<file path="src/rtl/execute_stage.sv">
`default_nettype none
// ============================================================================
// execute_stage : RV32IM execute stage with forwarding, ALU, branch resolution
//                 and an iterative mul/div unit. Option: EXEC_DIV_ZERO_FAST_EN
// Revision      : 1.0
// ============================================================================
module execute_stage #(
  parameter int DIV_BITS_PER_CYCLE = 1
) (
  input  logic        clk,
  input  logic        rst_n,
  input  logic        FlushE,
  input  logic        JumpE,
  input  logic        JalrE,
  input  logic        BranchE,
  input  logic        MulDivE,
  input  logic [2:0]  Funct3E,
  input  logic [3:0]  ALUControlE,
  input  logic        ALUSrcAE,
  input  logic        ALUSrcBE,
  input  logic [1:0]  ForwardAE,
  input  logic [1:0]  ForwardBE,
  input  logic [31:0] rs1_data_E,
  input  logic [31:0] rs2_data_E,
  input  logic [31:0] PCE,
  input  logic [31:0] immExtE,
  input  logic [31:0] ALUResultM,
  input  logic [31:0] ResultW,
  output logic [31:0] ALUResultE,
  output logic [31:0] WriteDataE,
  output logic [31:0] PCTargetE,
  output logic        PCSrcE,
  output logic        StallMD
);

  localparam int         DI      = 32 / DIV_BITS_PER_CYCLE;
  localparam logic [5:0] DI_LAST = 6'(DI - 1);

  typedef enum logic [1:0] {
    S_IDLE = 2'd0,
    S_MUL  = 2'd1,
    S_DIV  = 2'd2,
    S_DONE = 2'd3
  } md_state_e;

  md_state_e   state_q;
  logic [31:0] opa_q;
  logic [31:0] opb_q;
  logic [1:0]  f3_q;
  logic [31:0] rem_q;
  logic [31:0] quo_q;
  logic [31:0] result_q;
  logic [5:0]  cnt_q;

  logic [31:0] fwd_a;
  logic [31:0] fwd_b;
  logic [31:0] src_a;
  logic [31:0] src_b;
  logic [31:0] alu_res;
  logic        br_cond;

  always_comb begin
    case (ForwardAE)
      2'b01:   fwd_a = ResultW;
      2'b10:   fwd_a = ALUResultM;
      default: fwd_a = rs1_data_E;
    endcase
    case (ForwardBE)
      2'b01:   fwd_b = ResultW;
      2'b10:   fwd_b = ALUResultM;
      default: fwd_b = rs2_data_E;
    endcase
  end

  assign src_a      = ALUSrcAE ? PCE : fwd_a;
  assign src_b      = ALUSrcBE ? immExtE : fwd_b;
  assign WriteDataE = fwd_b;

  always_comb begin
    alu_res = 32'd0;
    case (ALUControlE)
      4'd0:    alu_res = src_a + src_b;
      4'd1:    alu_res = src_a - src_b;
      4'd2:    alu_res = src_a & src_b;
      4'd3:    alu_res = src_a | src_b;
      4'd4:    alu_res = src_a ^ src_b;
      4'd5:    alu_res = {31'd0, $signed(src_a) < $signed(src_b)};
      4'd6:    alu_res = {31'd0, src_a < src_b};
      4'd7:    alu_res = src_a << src_b[4:0];
      4'd8:    alu_res = src_a >> src_b[4:0];
      4'd9:    alu_res = $unsigned($signed(src_a) >>> src_b[4:0]);
      4'd10:   alu_res = src_b;
      default: alu_res = 32'd0;
    endcase
  end

  always_comb begin
    br_cond = 1'b0;
    case (Funct3E)
      3'b000:  br_cond = (fwd_a == fwd_b);
      3'b001:  br_cond = (fwd_a != fwd_b);
      3'b100:  br_cond = ($signed(fwd_a) < $signed(fwd_b));
      3'b101:  br_cond = ($signed(fwd_a) >= $signed(fwd_b));
      3'b110:  br_cond = (fwd_a < fwd_b);
      3'b111:  br_cond = (fwd_a >= fwd_b);
      default: br_cond = 1'b0;
    endcase
  end

  // rst_n gates the stall so an asynchronous reset releases the pipeline at once
  assign StallMD = rst_n & ~FlushE &
                   (((state_q == S_IDLE) & MulDivE) | (state_q == S_MUL) | (state_q == S_DIV));

  assign PCSrcE     = (JumpE | (BranchE & br_cond)) & ~StallMD;
  assign PCTargetE  = JalrE ? ((fwd_a + immExtE) & ~32'd1) : (PCE + immExtE);
  assign ALUResultE = (state_q == S_DONE) ? result_q : alu_res;

  logic [63:0] mul_a;
  logic [63:0] mul_b;
  logic [63:0] mul_p;
  logic [31:0] mul_res;

  // Sign-extending to 64 bits makes the truncated product exact for every mode
  assign mul_a   = {{32{(f3_q != 2'b11) & opa_q[31]}}, opa_q};
  assign mul_b   = {{32{~f3_q[1] & opb_q[31]}}, opb_q};
  assign mul_p   = mul_a * mul_b;
  assign mul_res = (f3_q == 2'b00) ? mul_p[31:0] : mul_p[63:32];

  logic        div_signed;
  logic [31:0] dvsr_mag;
  logic [31:0] dvnd_mag_in;
  logic [31:0] div_rem_d;
  logic [31:0] div_quo_d;
  logic [32:0] div_sh;
  logic [32:0] div_df;
  logic [31:0] quo_fin;
  logic [31:0] rem_fin;
  logic [31:0] div_res;

  assign div_signed  = ~f3_q[0];
  assign dvsr_mag    = (div_signed & opb_q[31]) ? -opb_q : opb_q;
  assign dvnd_mag_in = (~Funct3E[0] & fwd_a[31]) ? -fwd_a : fwd_a;

  always_comb begin
    div_rem_d = rem_q;
    div_quo_d = quo_q;
    div_sh    = 33'd0;
    div_df    = 33'd0;
    for (int i = 0; i < DIV_BITS_PER_CYCLE; i++) begin
      div_sh    = {div_rem_d, div_quo_d[31]};
      div_quo_d = {div_quo_d[30:0], 1'b0};
      div_df    = div_sh - {1'b0, dvsr_mag};
      if (!div_df[32]) begin
        div_rem_d    = div_df[31:0];
        div_quo_d[0] = 1'b1;
      end else begin
        div_rem_d = div_sh[31:0];
      end
    end
  end

  // Zero divisor bypasses sign correction so the remainder is the raw dividend
  always_comb begin
    if (opb_q == 32'd0) begin
      quo_fin = 32'hFFFF_FFFF;
      rem_fin = opa_q;
    end else begin
      quo_fin = (div_signed & (opa_q[31] ^ opb_q[31])) ? -div_quo_d : div_quo_d;
      rem_fin = (div_signed & opa_q[31]) ? -div_rem_d : div_rem_d;
    end
    div_res = f3_q[1] ? rem_fin : quo_fin;
  end

  logic        dz_fast;
  logic [31:0] dz_res;

`ifdef EXEC_DIV_ZERO_FAST_EN
  assign dz_fast = (fwd_b == 32'd0);
  assign dz_res  = Funct3E[1] ? fwd_a : 32'hFFFF_FFFF;
`else
  assign dz_fast = 1'b0;
  assign dz_res  = 32'hFFFF_FFFF;
`endif

  always_ff @(posedge clk or negedge rst_n) begin
    if (!rst_n) begin
      state_q  <= S_IDLE;
      opa_q    <= 32'd0;
      opb_q    <= 32'd0;
      f3_q     <= 2'd0;
      rem_q    <= 32'd0;
      quo_q    <= 32'd0;
      result_q <= 32'd0;
      cnt_q    <= 6'd0;
    end else if (FlushE) begin
      state_q <= S_IDLE;
    end else begin
      case (state_q)
        S_IDLE: begin
          if (MulDivE) begin
            opa_q <= fwd_a;
            opb_q <= fwd_b;
            f3_q  <= Funct3E[1:0];
            rem_q <= 32'd0;
            quo_q <= dvnd_mag_in;
            cnt_q <= 6'd0;
            if (!Funct3E[2]) begin
              state_q <= S_MUL;
            end else if (dz_fast) begin
              result_q <= dz_res;
              state_q  <= S_DONE;
            end else begin
              state_q <= S_DIV;
            end
          end
        end
        S_MUL: begin
          result_q <= mul_res;
          state_q  <= S_DONE;
        end
        S_DIV: begin
          rem_q <= div_rem_d;
          quo_q <= div_quo_d;
          cnt_q <= cnt_q + 6'd1;
          if (cnt_q == DI_LAST) begin
            result_q <= div_res;
            state_q  <= S_DONE;
          end
        end
        default: state_q <= S_IDLE;
      endcase
    end
  end

endmodule
`default_nettype wire

</file>
<file path="config.mk">
export PLATFORM = ihp-sg13g2
export DESIGN_NAME = execute_stage
export DESIGN_NICKNAME = d
export VERILOG_FILES = /design/src/rtl/execute_stage.sv
export SDC_FILE = /design/constraint.sdc
export NUM_CORES = 2
export LEC_CHECK = 0
export BUFFER_PORTS_ARGS = -buffer_cell sg13g2_buf_4
export CAP_MARGIN = 20
export CORE_MARGIN = 20
export CORE_UTILIZATION = 50
export DETAILED_ROUTE_END_ITERATION = 6
export PLACE_DENSITY_LB_ADDON = 0.1
export SETUP_SLACK_MARGIN = 0.2
export SLEW_MARGIN = 20
export SYNTH_ARGS = -nofsm -noshare
export SYNTH_HDL_FRONTEND = slang
export SYNTH_SLANG_ARGS = --single-unit
</file>
<file path="constraint.sdc">
create_clock -name clk -period 18.7 [get_ports clk]
set_input_delay 2.805 -clock clk [delete_from_list [all_inputs] [get_ports clk]]
set_output_delay 2.805 -clock clk [all_outputs]
set_load 0.02 [all_outputs]
</file>
* Word level (Yosys, flattened, before mapping)
Index checks and enable logic that the tools add are counted.
** Word-level totals
- Register bits :: 170
** Cells by class
- Reductions and logical operators :: 11
- $lt $le $gt $ge :: 6
- Shifts and indexed selects :: 3
- Bitwise logic cells :: 23
- $mul :: 1
- Multiplexer cells :: 31
- Equality and inequality tests :: 30
- $add $sub $neg :: 10
** Operator list (number)
- 32-bit 2-to-1 mux :: 16
- 32-bit one-hot mux with 11 select lines :: 1
- 32-bit one-hot mux with 2 select lines :: 5
- 32-bit less-than comparator :: 4
- 32-bit negation :: 4
- 32-bit adder :: 3
- 32-bit >= comparator :: 2
- 33-bit by 33-bit multiplier with 64-bit output :: 1
- 33-bit by 32-bit subtractor with 33-bit output :: 1
- 32-bit bitwise AND :: 1
- 32-bit == test :: 1
- 32-bit logical NOT :: 1
- 32-bit inequality test :: 1
- 32-bit bitwise OR :: 1
- 32-bit by 5-bit << shifter with 32-bit output :: 1
- 32-bit by 5-bit >> shifter with 32-bit output :: 1
- 32-bit by 5-bit >>> shifter with 32-bit output :: 1
- 32-bit subtractor :: 1
- 32-bit XOR :: 1
- 4-bit by 3-bit == test with 1-bit output (second input constant) :: 4
- 3-bit == test (second input constant) :: 4
- 4-bit == test (second input constant) :: 3
- 6-bit one-hot mux with 2 select lines :: 1
- 1-bit bitwise AND :: 11
- other kinds (25) :: 45

* Depth between registers and ports, before layout
- Depth in word-level cells :: 11
- Mapped depth :: 50
- Depth with buffers taken out :: 34

* Least setup slack after synthesis
OpenSTA, ideal clock, no wires.
- Path kind :: in2out
- Start point :: input port ForwardAE[0]
- End point :: output port PCTargetE[31]
- Cell stages on the path :: 45
- Arrival time :: 7435 ps
- Slack :: 8460 ps
- Required time :: 15895 ps
- Path buffers :: 11
- Path through :: buf_2 > buf_4 > mux2_1 > mux2_1 > buf_4 > a21o_1 > buf_1 > a221oi_1 > buf_1 > a221oi_1 > or3_1 > buf_2 > a22oi_1 > a22oi_1 > buf_1 > nor3_1 > nor4_1 > or4_1 > (+9 left out) > a21oi_1 > o21ai_1 > buf_2 > nand4_1 > nand4_1 > a21o_1 > a21oi_1 > o21ai_1 > o21ai_1 > a21o_1 > o21ai_1 > buf_2 > a221oi_1 > nand3_1 > mux2_1 > nand4_1 > o21ai_1 > xnor2_1
** On the way
- Longest elaborated chain between the ends :: 4
** Ends and longest elaborated chain
- from (decl) :: RTL line 21 : input logic [1:0] ForwardAE,
- 2-bit == test or 2-bit by 1-bit == test with 1-bit output (tied branches) :: RTL line 63 : case (ForwardAE)
- 32-bit one-hot mux with 2 select lines (*) :: RTL line 63
- 32-bit adder (*) :: RTL line 115 : assign PCTargetE = JalrE ? ((fwd_a + immExtE) & ~32'd1) : (PCE + immExtE);
- 32-bit 2-to-1 mux (*) :: RTL line 115
- to (decl) :: RTL line 31 : output logic [31:0] PCTargetE,
Mark *: on every way between the ends. The rest lies on a longest branch, timed or not.

* Worst setup path after layout
Same ends and word-level chain as after synthesis.

==> reports/results.ini <==
[timing]
grt_setup_unrepaired=no
finalCritPeriodShare_pct=62.37
hold_viol_final=0
drv_fanout=1
setup_viol=0
drv_slew=0
finalSetupTns_ns=0
fmax_ghz=0.08574
slew_headroom_pct=67.97
clock_skew_ns=0.02100
layout_min_cycle_time_ns=11.66
worst_pin_slew_ns=0.8032

[place]
gp_congestion=0.6067
hpwl_microns=379100
port_buffers=309

[critical_path]
crit_fanout=8
path_class=in2out
cp_slowest_stage_delay_ns=0.31
critPathLaunchType=primary input
cp_common_cell=o21ai_1
cp-end-kind=output port
crit_required_ns=15.89
slowest_stage=a221oi_1
crit_arrival_ns=8.86

[logic_synthesis]
synth-xor-area-share_pct=24.53
synth-seq-cells=170
synth.cell_area_sq_um=152900
yosysUniqueCellTypes=41
yosys-mux-area-fraction_pct=2.527
avgSynthCellArea_sq_um=10.66
synth_flop_cell=dfrbpq_1
syn-num-nets=14556
synth.yosys.seq_area_share_pct=5.446
synth-compound-area-share_pct=23.16
synth_cells=14344
synth-simple-area-share_pct=30.16
ys.warnings.count=1
synth_comb_area_leader=simple AND/OR/NAND/NOR gates

[global_route]
grt_usage_pct=15.26
grt_pass1_wl_microns=635100
antenna_found_initial=2
grt_max_degree=17
overflow=0
grt_pass1_vias=86226

[detailed_routing]
metal3_wirelength_microns=200200
num_vias=94136
wl_per_cell_microns=31.55
wl_metal4_microns=33420
final_antenna_net_count=0
viasPerCell=6.787
dr.pass1.iters=7
drc=3
wl_microns=437600
drt_iter0_drc=7040
wl_metal2_microns=201000

[cells_and_area]
area_delta_synth_final_pct=-3.580
layout_commonest_cell=nand2_1
regArea_sq_um=8328
final_nets=14075
most-common-layout-cells=2190 x nand2_1, 1921 x xnor2_1, 1634 x o21ai_1
diodes=0
layout-drive-gt1-share_pct=3.129
multi_input_area_sq_um=122900
fillers=19493

[cts]
cts_tree=done
clock-root-buffer=buf_16
cts.sinks=170
clk_pin_slew_worst_paths_ns=0.02
holdBufCountCts=0
clock_latency_ns=0.31
htreeDepth=5
cts-resized-gates=0
cts_buffers=49
cts_setup_buffers=0
clk_path_buf_depth=3

[floorplan]
tap_cells=0
die_area_sq_um=351700
die_h_microns=593.0
die_w_microns=593.0
rows=145
num_io_pins=310
placeableCoreArea_sq_um=302800
initial_utilization_pct=50.50

[hold_path]
hold_class=reg2reg

[outcome]
violations=DRC, fanout limit
status=finished, violations left

[run]
max-cap-violations=0

-- metrics by stage --
step	hold WS [ns]	instances	setup WS (ns)	util (%)	cell area, sq um
after floorplan	0.2625	14344	8.460	-	152900
after global placement	0.2741	13812	7.256	47.94	145200
after detailed placement	0.2762	13812	7.237	47.94	145200
after CTS	0.2820	13871	7.221	48.69	147500
after global routing	0.2979	13871	6.702	48.69	147500
final	0.2806	13871	7.036	48.69	147500
-- cells in the mapped netlist (31+ instances only) --
cell      number  area, sq um
a21o_1       351         4458
a21oi_1     1053         9553
a221oi_1     177         2569
a22oi_1      344         3732
and2_1       378         3429
and3_1        68        863.7
and4_1        31        450.0
buf_1       1206         8753
buf_2        281         2549
buf_4        159         2308
buf_8        227         5354
dfrbpq_1     170         8328
inv_1        333         1813
mux2_1       213         3865
nand2_1     2190        15890
nand2b_1     308         2794
nand3_1      256         2322
nand3b_1      36        457.2
nand4_1      278         3026
nor2_1      1225         8891
nor2b_1      156         1415
nor3_1       167         1515
nor4_1        43        468.1
o21ai_1     1634        14820
or2_1        275         2495
or3_1         84         1067
xnor2_1     1921        27880
xor2_1       663         9624
-- path summary, 6_finish.rpt --
kind                                       start                       end  slack, ns  cells after the start
max                                 ForwardAE[0]             PCTargetE[31]       7.04                     40
min                        opb_q[23]$_DFFE_PN0P_     opb_q[23]$_DFFE_PN0P_       0.28                      2
max reg2reg                 opb_q[0]$_DFFE_PN0P_  result_q[31]$_DFFE_PN0P_      10.24                     34
min reg2reg                opb_q[23]$_DFFE_PN0P_     opb_q[23]$_DFFE_PN0P_       0.28                      2
max in group asynchronous                  rst_n     opb_q[12]$_DFFE_PN0P_      14.63                      6
min in group asynchronous                  rst_n     opb_q[24]$_DFFE_PN0P_       2.71                      1
-- area by class of cell --
type | count | share of cell area (%)
Multi-Input combinational cell | 11947 | 83.35
Timing Repair Buffer | 1361 | 8.220
Sequential cell | 170 | 5.648
Clock buffer | 49 | 1.507
Inverter | 334 | 1.234
Clock inverter | 10 | 0.03691
-- registers in the layout, indices dropped and copies added (netlist names) --
name / flops
state_q: 2
rem_q: 32
quo_q: 32
f3_q: 2
cnt_q: 6
opb_q: 32
result_q: 32
opa_q: 32
-- layer usage --
metal,part of all wire (%),GRT usage [%]
Metal3,46,25.62
Metal2,46,34.86
Metal4,7.6,1.162
Metal5,0.67,0.2593
-- kinds of logic (layout without fill, tap and decap cells) --
family,Yosys count,after routing
buffers and inverters,2227,1754
AND/OR/NAND/NOR,5572,5572
multiplexers,213,213
flip-flops,170,170
XOR/XNOR,2584,2584
AO/OA/AOI/OAI,3578,3578
-- critical path: cells and delay by family --
kind	cells	cell delay (ns)
buf+inv	6	0.97
simple gates	12	1.80
xor+xnor	1	0.12
compound gates	19	2.73
mux	2	0.38
Power is left out: the tool's default activity adds up to more than one toggle a clock period on the data nets, which glitch-free logic cannot reach.
